==> src/rtl/stack_ctrl.sv <==
// stack_ctrl: parametrised LIFO stack with registered top/peek, replace-top, sticky errors
//   clk          rising-edge clock
//   rst_n        asynchronous active-low reset
//   push_i       write data_i onto the stack
//   pop_i        remove top entry into data_o
//   data_i       push data
//   clear_err_i  synchronous clear of overflow/underflow
//   data_o       registered popped word
//   pop_valid_o  1-cycle pulse, data_o updated
//   top_o        registered top-of-stack (0 when empty)
//   count_o      number of entries, 0..DEPTH
//   empty_o      count == 0
//   full_o       count == DEPTH
//   overflow_o   sticky: push rejected because full
//   underflow_o  sticky: pop rejected because empty
module stack_ctrl #(
   parameter int STACK_WIDTH = 18,
   parameter int STACK_SIZE  = 4
) (
   input  logic                   clk,
   input  logic                   rst_n,
   input  logic                   push_i,
   input  logic                   pop_i,
   input  logic [STACK_WIDTH-1:0] data_i,
   input  logic                   clear_err_i,
   output logic [STACK_WIDTH-1:0] data_o,
   output logic                   pop_valid_o,
   output logic [STACK_WIDTH-1:0] top_o,
   output logic [STACK_SIZE:0]    count_o,
   output logic                   empty_o,
   output logic                   full_o,
   output logic                   overflow_o,
   output logic                   underflow_o
);
   localparam logic [STACK_SIZE:0] DEPTH = {1'b1, {STACK_SIZE{1'b0}}};
   logic [STACK_WIDTH-1:0] mem [0:(1<<STACK_SIZE)-1];
   logic [STACK_SIZE:0] count_q, count_d;
   logic [STACK_WIDTH-1:0] top_q, top_d, data_q, data_d;
   logic pv_d, pv_q, ovf_q, ovf_d, unf_q, unf_d;
   logic do_push, do_pop, rep, byp, we;
   logic [STACK_SIZE-1:0] waddr, below;
   assign empty_o = count_q == '0;
   assign full_o  = count_q == DEPTH;
   always_comb begin
      do_push = push_i & ~pop_i & ~full_o;
      do_pop  = pop_i & ~push_i & ~empty_o;
      rep     = push_i & pop_i & ~empty_o;
      byp     = push_i & pop_i & empty_o;
      we      = do_push | rep;
      // replace overwrites the current top slot; plain push writes the next free one
      waddr   = do_push ? count_q[STACK_SIZE-1:0] : count_q[STACK_SIZE-1:0] - 1'b1;
      // entry under the top; low bits wrap correctly when count == DEPTH
      below   = count_q[STACK_SIZE-1:0] - 2'd2;
      count_d = do_push ? count_q + 1'b1 : do_pop ? count_q - 1'b1 : count_q;
      top_d   = we ? data_i : do_pop ? (|count_q[STACK_SIZE:1] ? mem[below] : '0) : top_q;
      pv_d    = do_pop | rep | byp;
      data_d  = byp ? data_i : pv_d ? top_q : data_q;
      // a new error in the same cycle as clear_err wins
      ovf_d   = (push_i & ~pop_i & full_o) | (ovf_q & ~clear_err_i);
      unf_d   = (pop_i & ~push_i & empty_o) | (unf_q & ~clear_err_i);
   end
   always_ff @(posedge clk or negedge rst_n) begin
      if (!rst_n) begin
         count_q <= '0;
         top_q   <= '0;
         data_q  <= '0;
         pv_q    <= 1'b0;
         ovf_q   <= 1'b0;
         unf_q   <= 1'b0;
      end else begin
         count_q <= count_d;
         top_q   <= top_d;
         data_q  <= data_d;
         pv_q    <= pv_d;
         ovf_q   <= ovf_d;
         unf_q   <= unf_d;
      end
   end
   // storage is not reset; the write is gated so a reset cycle aborts the op
   always_ff @(posedge clk) begin
      if (rst_n && we) mem[waddr] <= data_i;
   end
   assign data_o      = data_q;
   assign pop_valid_o = pv_q;
   assign top_o       = top_q;
   assign count_o     = count_q;
   assign overflow_o  = ovf_q;
   assign underflow_o = unf_q;
endmodule

==> config.mk <==
export PLATFORM = asap7
export DESIGN_NAME = stack_ctrl
export DESIGN_NICKNAME = d
export VERILOG_FILES = /design/src/rtl/stack_ctrl.sv
export SDC_FILE = /design/constraint.sdc
export NUM_CORES = 1
export LEC_CHECK = 0
export ABC_AREA = 0
export BUFFER_PORTS_ARGS = -buffer_cell BUFx2_ASAP7_75t_R
export CAP_MARGIN = 5
export CORE_ASPECT_RATIO = 1.5
export CORE_MARGIN = 2
export CORE_UTILIZATION = 55
export CORNER = WC
export CTS_CLUSTER_DIAMETER = 15
export CTS_CLUSTER_SIZE = 14
export DETAILED_ROUTE_END_ITERATION = 12
export PLACE_DENSITY = 0.78
export SLEW_MARGIN = 20
export SYNTH_ARGS = -nofsm -noshare
export SYNTH_HDL_FRONTEND = slang
export SYNTH_SLANG_ARGS = --single-unit
==> constraint.sdc <==
# times in ps, capacitances in fF
create_clock -name clk -period 578 [get_ports clk]
set_input_delay 86.7 -clock clk [delete_from_list [all_inputs] [get_ports clk]]
set_output_delay 86.7 -clock clk [all_outputs]
set_load 5 [all_outputs]
==> results.toml, run 1 <==
[status]
outcome = "finished clean"

[placement]
gp_congestion = 0.583
portBuffers = 68
dp_cells = 1959
post-place-ws_ps = 30.2
hpwl_um = 3330

[layout]
drive_above_1_share_pct = 32.5
layout.nets = 1834
final-instance-count-excl-fill = 2006
final_util_pct = 59.6
diodes = 0
syn_to_final_growth_pct = 6.56

[synthesis]
synthSimpleGateAreaFrac_pct = 20.1
ys_ff_latch = 332
synthAdderAreaFrac_pct = 0
synth_top_area_cell = "DFFHQNx1"
synth_xor_area_share_pct = 0.482
synth.distinct_cells = 43
synth_flop_cell = "DFFHQNx1"
yosys_warnings = 1
synth_area_leaders = "DFFHQNx1 (36%), NAND2x1 (11%), OA21x2 (9.7%)"
synth_comb_area_leader = "compound AO/OA/AOI/OAI gates"
netlist_instances = 1762
synth.most_common_cell = "NAND2x1"
synth_compound_area_share_pct = 27.7
synth_top_area_share_pct = 36.1
synthTopCellsByCount = "NAND2x1 (300), DFFHQNx1 (288), OA21x2 (222)"
syn_area_per_cell_sq_um = 0.132
synth_seq_area_share_pct = 43.3
async_reset_ff_share_pct = 13.3
syn_area_sq_um = 233

[drt]
vias_per_cell = 7.86
routed_wl_um = 5150
drc = 0
drtAntennaViolNets = 0
num_vias = 15800
drtIter0Drc = 269
dr.pass1.iters = 4
post_drt_wl_per_cell_um = 2.57

[timing]
setup_violations = 0
finClkSkew_ps = 16.8
period_share_pct = 99.2
tns_ps = 0
rsz0062_at_grt = "no"
hold_viol = 0
fmax_ghz = 1.74
fin_crit_ps = 573
relSlewSlack_pct = 43.5
tightest_slew_ps = 181
slew_violations = 0
finalWorstSetupSlack_ps = 4.52

[critical_path]
crit_path_start_kind = "flop"
criticalPathCategory = "flop to flop"
rrSetupSlack_ps = 5
crit_path_max_fanout = 39
critPathArrivalTime_ps = 694
cpMaxStageDelayCell = "DFFASRHQNx1"
r2r-start = "count_o[0]"
regToRegEndpoint = "top_o[8]"
endpoint_kind = "flop"
critPathLaunch = "count_o[0]"
cp.required_ps = 699
ff2ff_path_depth = 7
crit_path_end = "top_o[8]"
slowest_delay_ps = 125
path_cells = "BUFx6f -> BUFx5 -> OA211x2 -> OA21x2 -> OR4x1 -> OA211x2 -> OA21x2"

[cts]
cts_buffers = 27
cts.repair.resized = 0
htreeDepth = 1
clock-sinks = 332
cts_tree = "done"
clock_path_buffers = 3
clockRootBuffer = "BUFx8"
insertion_delay_ps = 141
clk_pin_slew_ps = 20

[grt]
grt_pass1_wl_um = 7810
grt_pass1_vias = 14200
grt_max_degree = 45
overflow = 0
grt_util_all_layers_pct = 9.89

[floorplanning]
die_y_um = 29.2
initial_utilization_pct = 56.0
io_pins = 69
core_area_sq_um = 416
die_area_sq_um = 607
core.rowCount = 92
fp.dieW_um = 20.8

[power]
worst_ir_drop_vdd_v = 0.00387
p_leak_nw = 2750
power.density_mw_per_mm2 = 11500

[min_path]
hold_path.class = "primary input to async pin"

[run]
maxCapViolations = 0
-- registers in the layout, summed over array words and instances, names as in the netlist --
name,count
count_o,5
top_o,18
underflow_o,1
data_o,18
mem,288
overflow_o,1
pop_valid_o,1
-- layer usage --
metal	track usage (%)	vias to the layer above	routed length, um
M1	-	5948	-
M2	21.8	8826	1800
M3	22.5	911	2740
M4	1.25	75	498
M5	1.77	0	109
M6	0	0	0
M7	0	-	0
-- report_power, final --
part,internal (mW),switching [mW],total [mW]
Sequential,0.983,0.165,1.15
Combinational,0.666,0.586,1.25
Clock,0.254,0.191,0.445
-- per-stage QoR --
step / instance area [sq um] / total power [mW] / hold slack (ps)
2_1_floorplan: 235 / 2.23 / 58.5
3_3_place_gp: 238 / 2.39 / 75.4
3_5_place_dp: 238 / 2.40 / 77.0
4_1_cts: 248 / 2.84 / 3.56
5_1_grt: 248 / 2.93 / 3.83
6_report: 248 / 2.85 / 3.52
-- area by class of cell --
class	instances	area, sq um
multi-input combinational	1130	112
tap	184	5.37
fill	2027	168
tie	44	1.92
clock inverter	2	0.219
inverter	133	5.93
clock buffer	38	9.03
sequential	332	101
timing repair buffer	143	12.5
-- critical path, delay by kind of cell, from the launching register on --
kind,cells,cell delay [ps]
AOI/OAI and AO/OA,4,220
buffers and inverters,2,124
DFF,1,125
and+or+nand+nor,1,57
-- kinds of logic after synthesis --
family                 count (synthesis)
AO/OA/AOI/OAI                        599
AND/OR/NAND/NOR                      524
flip-flops                           332
buffers and inverters                299
XOR/XNOR                               7
other                                  1
-- how the worst min path moves through the flow --
stage / slack, ps / depth (start not counted) / from / to
5_1_grt: 4 / 4 / clear_err_i / underflow_o
4_1_cts: 4 / 4 / clear_err_i / underflow_o
3_3_place_gp: 75 / 1 / mem[2][5] / mem[2][5]
3_5_place_dp: 77 / 1 / mem[2][14] / mem[2][14]
6_report: 4 / 2 / rst_n / top_o[13]
2_1_floorplan: 58 / 0 / rst_n / count_o[0]
-- layout by cell type, fill, tap and decap left out, drive strengths merged --
master	netlist	final
OA22	1	1
AOI21	4	4
OA31	1	1
OA211	93	93
NAND2	302	302
AND3	13	13
NOR3	1	1
AO221	4	4
AND4	3	3
BUF	166	181
OR2	5	5
XNOR2	6	6
AO22	37	37
XOR2	1	1
AO211	5	5
OA21	222	222
AO21	166	166
NAND3	2	2
DFFASRHQN	44	44
OR3	29	29
NOR2	84	84
TIEHI	1	44
OAI21	22	22
AOI211	2	2
OAI22	32	32
DFFHQN	288	288
AO32	6	6
INV	133	135
AND2	60	60
AOI22	1	1
AO222	2	2
OR4	25	25
AO31	1	1
-- timing repair --
item	4_1_cts	5_1_grt
endpoints found under the hold margin	2	0
setup endpoints to repair	1	1
hold buffers	2	0
setup buffers	2	3
Note: power is estimated with default switching activity, not from simulation.
==> inputs of run 2 (changes only) <==
==> constraint.sdc (replaced) <==
# times in ps, capacitances in fF
create_clock -name clk -period 620 [get_ports clk]
set_input_delay 93 -clock clk [delete_from_list [all_inputs] [get_ports clk]]
set_output_delay 93 -clock clk [all_outputs]
set_load 5 [all_outputs]
==> run 2 against run 1 <==
  * Core utilization decreased by 0.21 points
  * Sequential power down 7%
  * Clock power decreased by 7.2%
  * Routed wire length decreased by 1.7%
  * Combinational power down 7%
  * Cell area shrank 0.35%
  * Non-clock buffer count down 7
  * Critical path depth fell by 2
  * Clock skew down 0.15 ps
  * Global-route usage decreased by 0.17 points
  * Setup slack improved by 22 ps
  * Clock-buffer cell count shrank 1
  * Critical path type is now flop to output port
  * Highest routed layer is now M6
==> results.toml, run 2 (synthesis results as in run 1) <==
[floorplanning]
core.rowCount = 92
die_area_sq_um = 607
core_area_sq_um = 416
die_y_um = 29.2
initial_utilization_pct = 56.0
io_pins = 69
fp.dieW_um = 20.8

[timing]
fin_crit_ps = 594
relSlewSlack_pct = 46.7
rsz0062_at_grt = "no"
period_share_pct = 95.7
setup_violations = 0
finClkSkew_ps = 16.6
fmax_ghz = 1.68
tightest_slew_ps = 170
hold_viol = 0
tns_ps = 0
slew_violations = 0

[drt]
drtAntennaViolNets = 0
drtIter0Drc = 332
routed_wl_um = 5060
dr.pass1.iters = 4
post_drt_wl_per_cell_um = 2.53
num_vias = 15700
drc = 0
vias_per_cell = 7.87

[layout]
multiInputGateArea_sq_um = 112
layout.nets = 1827
fillers = 2003
final_util_pct = 59.4
final_common_cell = "NAND2x1"
regArea_sq_um = 101
largest-register = "mem"
largest_reg_flops = 288
diodes = 0
syn_to_final_growth_pct = 6.19
drive_above_1_share_pct = 32.2
final_cell_mix = "NAND2x1 (300), DFFHQNx1 (288), OA21x2 (222), AO21x1 (163), INVx1 (127)"

[cts]
htreeDepth = 1
clock_path_buffers = 3
clock-sinks = 332
cts_buffers = 27
cts_tree = "done"
clk_pin_slew_ps = 20
insertion_delay_ps = 139
clockRootBuffer = "BUFx8"
cts.repair.resized = 0

[power]
power.density_mw_per_mm2 = 10700
p_leak_nw = 2740
worst_ir_drop_vdd_v = 0.00321

[critical_path]
path_cells = "AND4x2 -> NAND2x1 -> BUFx2 -> INVx1 -> BUFx2"
r2r-start = "count_o[0]"
criticalPathCategory = "flop to output port"
regToRegEndpoint = "top_o[8]"
cp.required_ps = 527
crit_path_max_fanout = 20
crit_top_cell = "BUFx2"
crit_path_start_kind = "flop"
crit_buf_inv = 3
critPathArrivalTime_ps = 501
rrSetupSlack_ps = 35
slowest_delay_ps = 95
ff2ff_path_depth = 8
cpMaxStageDelayCell = "DFFASRHQNx1"
cp_top_family = "buffers and inverters"
endpoint_kind = "output port"

[grt]
grt_pass1_vias = 14100
overflow = 0
grt_util_all_layers_pct = 9.72
grt_max_degree = 53
grt_pass1_wl_um = 7670

[status]
outcome = "finished clean"

[placement]
hpwl_um = 3330
portBuffers = 68
gp_congestion = 0.592

[min_path]
hold_path.class = "primary input to async pin"

[run]
maxCapViolations = 0
run 2: changes by cell type in the layout (fill, tap and decap cells not counted):
cell | before | now
BUFx2 | 115 | 106
BUFx3 | 7 | 14
BUFx6f | 21 | 17
BUFx5 | 11 | 9
run 2: worst max path at each step:
| stage | depth (start not counted) | start | to |
|---|---|---|---|
| 5_1_grt | 5 | count_o[3] | empty_o |
| 6_report | 5 | count_o[3] | empty_o |
| 3_3_place_gp | 7 | count_o[0] | top_o[10] |
| 4_1_cts | 5 | count_o[3] | empty_o |
| 3_5_place_dp | 8 | count_o[0] | mem[9][10] |
| 2_1_floorplan | 9 | count_o[1] | mem[9][16] |
run 2: metal layers:
layer	track usage, %	up-vias	routed length [um]
M1	-	5933	-
M2	21.5	8720	1730
M3	21.7	957	2640
M4	1.58	103	567
M5	1.95	4	119
M6	0	0	3
M7	0	-	0
run 2: area by class of cell:
type | count | share of cell area, %
Timing Repair Buffer | 136 | 4.76
Clock inverter | 2 | 0.0885
Inverter | 133 | 2.40
Tie cell | 44 | 0.779
Tap cell | 184 | 2.17
Multi-Input combinational cell | 1130 | 45.4
Clock buffer | 37 | 3.62
Sequential cell | 332 | 40.7
run 2: worst register-to-register path, delay by kind of cell (launching register included):
kind | cells | stage delay (ps)
compound gates | 4 | 232
buf+inv | 3 | 180
simple gates | 1 | 60
flops | 1 | 94
run 2: repair_timing:
action / 4_1_cts / 5_1_grt
hold buffers: 2 / 0
endpoints found under the hold margin: 2 / 0
endpoints found under the setup margin: 1 / 0
setup buffers: 3 / 0
run 2: through the flow:
step	setup slack, ps	area, sq um	instances	hold slack (ps)	power (mW)
floorplan	128	235	1805	64.8	2.08
global placement	61.6	238	1954	75.5	2.22
detailed placement	54.2	238	1954	76.3	2.23
CTS	27.1	247	1998	11.5	2.64
global route	6.45	247	1998	10.8	2.72
finish	26.4	247	1998	12.4	2.65
run 2: where the power goes:
| part | switching, mW | internal [mW] | total (mW) |
|---|---|---|---|
| Sequential | 0.152 | 0.916 | 1.07 |
| Clock | 0.178 | 0.235 | 0.413 |
| Combinational | 0.548 | 0.614 | 1.16 |
| Total | 0.878 | 1.77 | 2.65 |
==> inputs of run 3 (changes only) <==
--- a/config.mk
+++ b/config.mk
@@ -16,6 +16,7 @@
 export CTS_CLUSTER_SIZE = 14
 export DETAILED_ROUTE_END_ITERATION = 12
 export PLACE_DENSITY = 0.78
+export REMOVE_ABC_BUFFERS = 1
 export SLEW_MARGIN = 20
 export SYNTH_ARGS = -nofsm -noshare
 export SYNTH_HDL_FRONTEND = slang
==> run 3 against run 2 <==
  * Global-route usage grew 0.43 points
  * Worst hold slack worse by 6.9 ps
  * Clock skew shrank 1.2 ps
  * Combinational power is essentially flat
  * Core utilization hardly changed
  * Non-clock buffer count fell by 2
  * Sequential cell count stayed put
  * Fmax rose by 0.99%
  * Die area did not move
  * First-iteration DRC count increased by 5.4%
  * Final cell count did not move
  * Critical path depth is 2 higher
  * Largest power group unchanged
==> results.toml, run 3 (synthesis results as in run 1) <==
[status]
outcome = "finished clean"

[power]
switching_share_pct = 33.2
power_frac_seq_pct = 40.4
power_mw = 2.65
power.internal_mw = 1.77
worst_ir_drop_vdd_v = 0.00366
p_leak_nw = 2750
power.net_switching_uw = 880
comb_power_share_pct = 43.8
power.density_mw_per_mm2 = 10700
p_clk_share_pct = 15.7

[placement]
hpwl_um = 3340
gp_congestion = 0.585
post-place-ws_ps = 54.8
portBuffers = 68

[critical_path]
crit_path_max_fanout = 18
endpoint_kind = "flop"
criticalPathCategory = "flop to flop"
critPathArrivalTime_ps = 683
cp.required_ps = 715
crit_path_start_kind = "flop"
ff2ff_path_depth = 7

[drt]
drc = 0
drtIter0Drc = 350
routed_wl_um = 5280
post_drt_wl_per_cell_um = 2.64
dr.pass1.iters = 4
m4_length_um = 568
highest_layer = "M5"
drt-m2-wl_um = 1920
num_vias = 16100
wl_m3_um = 2680
drtAntennaViolNets = 0
vias_per_cell = 8.06

[layout]
final_common_cell = "NAND2x1"
fillers = 2137
multiInputGateArea_sq_um = 112
final_cell_mix = "NAND2x1 (300), DFFHQNx1 (288), OA21x2 (222), AO21x1 (163), INVx1 (127)"
layout.nets = 1825
syn_to_final_growth_pct = 6.26
largest_reg_flops = 288
largest-register = "mem"
regArea_sq_um = 101
drive_above_1_share_pct = 32.2
diodes = 0

[floorplanning]
core_area_sq_um = 416
fp.dieW_um = 20.8
initial_utilization_pct = 56.0
die_y_um = 29.2
die_area_sq_um = 607
io_pins = 69
core.rowCount = 92

[timing]
finClkSkew_ps = 15.4
rsz0062_at_grt = "no"
period_share_pct = 94.8
slew_violations = 0
fmax_ghz = 1.70
finalWorstSetupSlack_ps = 32.3
relSlewSlack_pct = 27.0
tightest_slew_ps = 234
hold_slack_ps = 5.49
fin_crit_ps = 588
setup_violations = 0
hold_viol = 0

[grt]
grt_max_degree = 45
grt_pass1_wl_um = 7930
grt_pass1_vias = 14400
overflow = 0
grt_util_all_layers_pct = 10.2

[cts]
clock_path_buffers = 3
clock-sinks = 332
htreeDepth = 1
insertion_delay_ps = 137
clockRootBuffer = "BUFx8"
cts_buffers = 27
cts_tree = "done"
clk_pin_slew_ps = 21
cts_setup_buffers = 0

[min_path]
hold_path.class = "primary input to async pin"

[run]
maxCapViolations = 0
==> run 3: cell types whose count changed in the layout (fill, tap and decap cells not counted) <==
cell	change
INVx8	-1
BUFx5	-2
BUFx6f	+4
BUFx3	+2
BUFx2	-3
==> run 3: layout make-up <==
cell class                      instances  share of cell area (%)
Multi-Input combinational cell       1130                    45.4
Clock inverter                          1                  0.0295
Inverter                              133                    2.40
Timing Repair Buffer                  134                    4.79
Clock buffer                           40                    3.71
Tap cell                              184                    2.17
Sequential cell                       332                    40.7
Tie cell                               44                   0.778
==> run 3: what timing repair did <==
| item | 4_1_cts | 5_1_grt |
|---|---|---|
| hold buffers | 2 | 0 |
| hold endpoints to repair | 2 | 0 |
| gates resized for setup | 0 | 0 |
==> run 3: critical path, cell delays in order (launching register included) <==
cell and delay (ps):
DFFASRHQNx1 135, AND4x2 60, NAND2x2 36, INVx3 18
NOR2x1 74, AO21x2 113, AO32x1 69, OA21x2 34
==> run 3: worst paths after layout <==
path,slack (ps),endpoint,startpoint
min reg2reg,75,mem[2][3],mem[2][3]
max,32,top_o[2],count_o[0]
min,5,data_o[14],rst_n
max in group asynchronous,558,top_o[13],rst_n
max reg2reg,32,top_o[2],count_o[0]
min in group clk,17,overflow_o,clear_err_i
==> run 3: power by group through the flow <==
| stage | sequential [mW] | combinational, mW | clock [mW] |
|---|---|---|---|
| 6_report | 1.07 | 1.16 | 0.416 |
| 5_1_grt | 1.08 | 1.21 | 0.434 |
| 4_1_cts | 1.07 | 1.15 | 0.418 |
| 3_5_place_dp | 1.08 | 1.15 | 0 |
| 3_3_place_gp | 1.08 | 1.14 | 0 |
| 2_1_floorplan | 1.12 | 0.948 | 0 |
==> run 3: layer usage <==
metal	vias to the layer above	track usage, %
M1	5931	-
M2	9104	23.5
M3	964	22.0
M4	95	1.66
M5	0	1.79
M6	0	0
M7	-	0
==> run 3: metrics by stage <==
step	utilization [%]	instance area, sq um	instances	setup TNS [ps]
2_1_floorplan	-	221	1639	-472725
4_1_cts	59.4	247	1996	0
6_report	59.5	247	1998	0
3_3_place_gp	57.1	238	1953	0
3_5_place_dp	57.1	238	1953	0
5_1_grt	59.5	247	1998	0
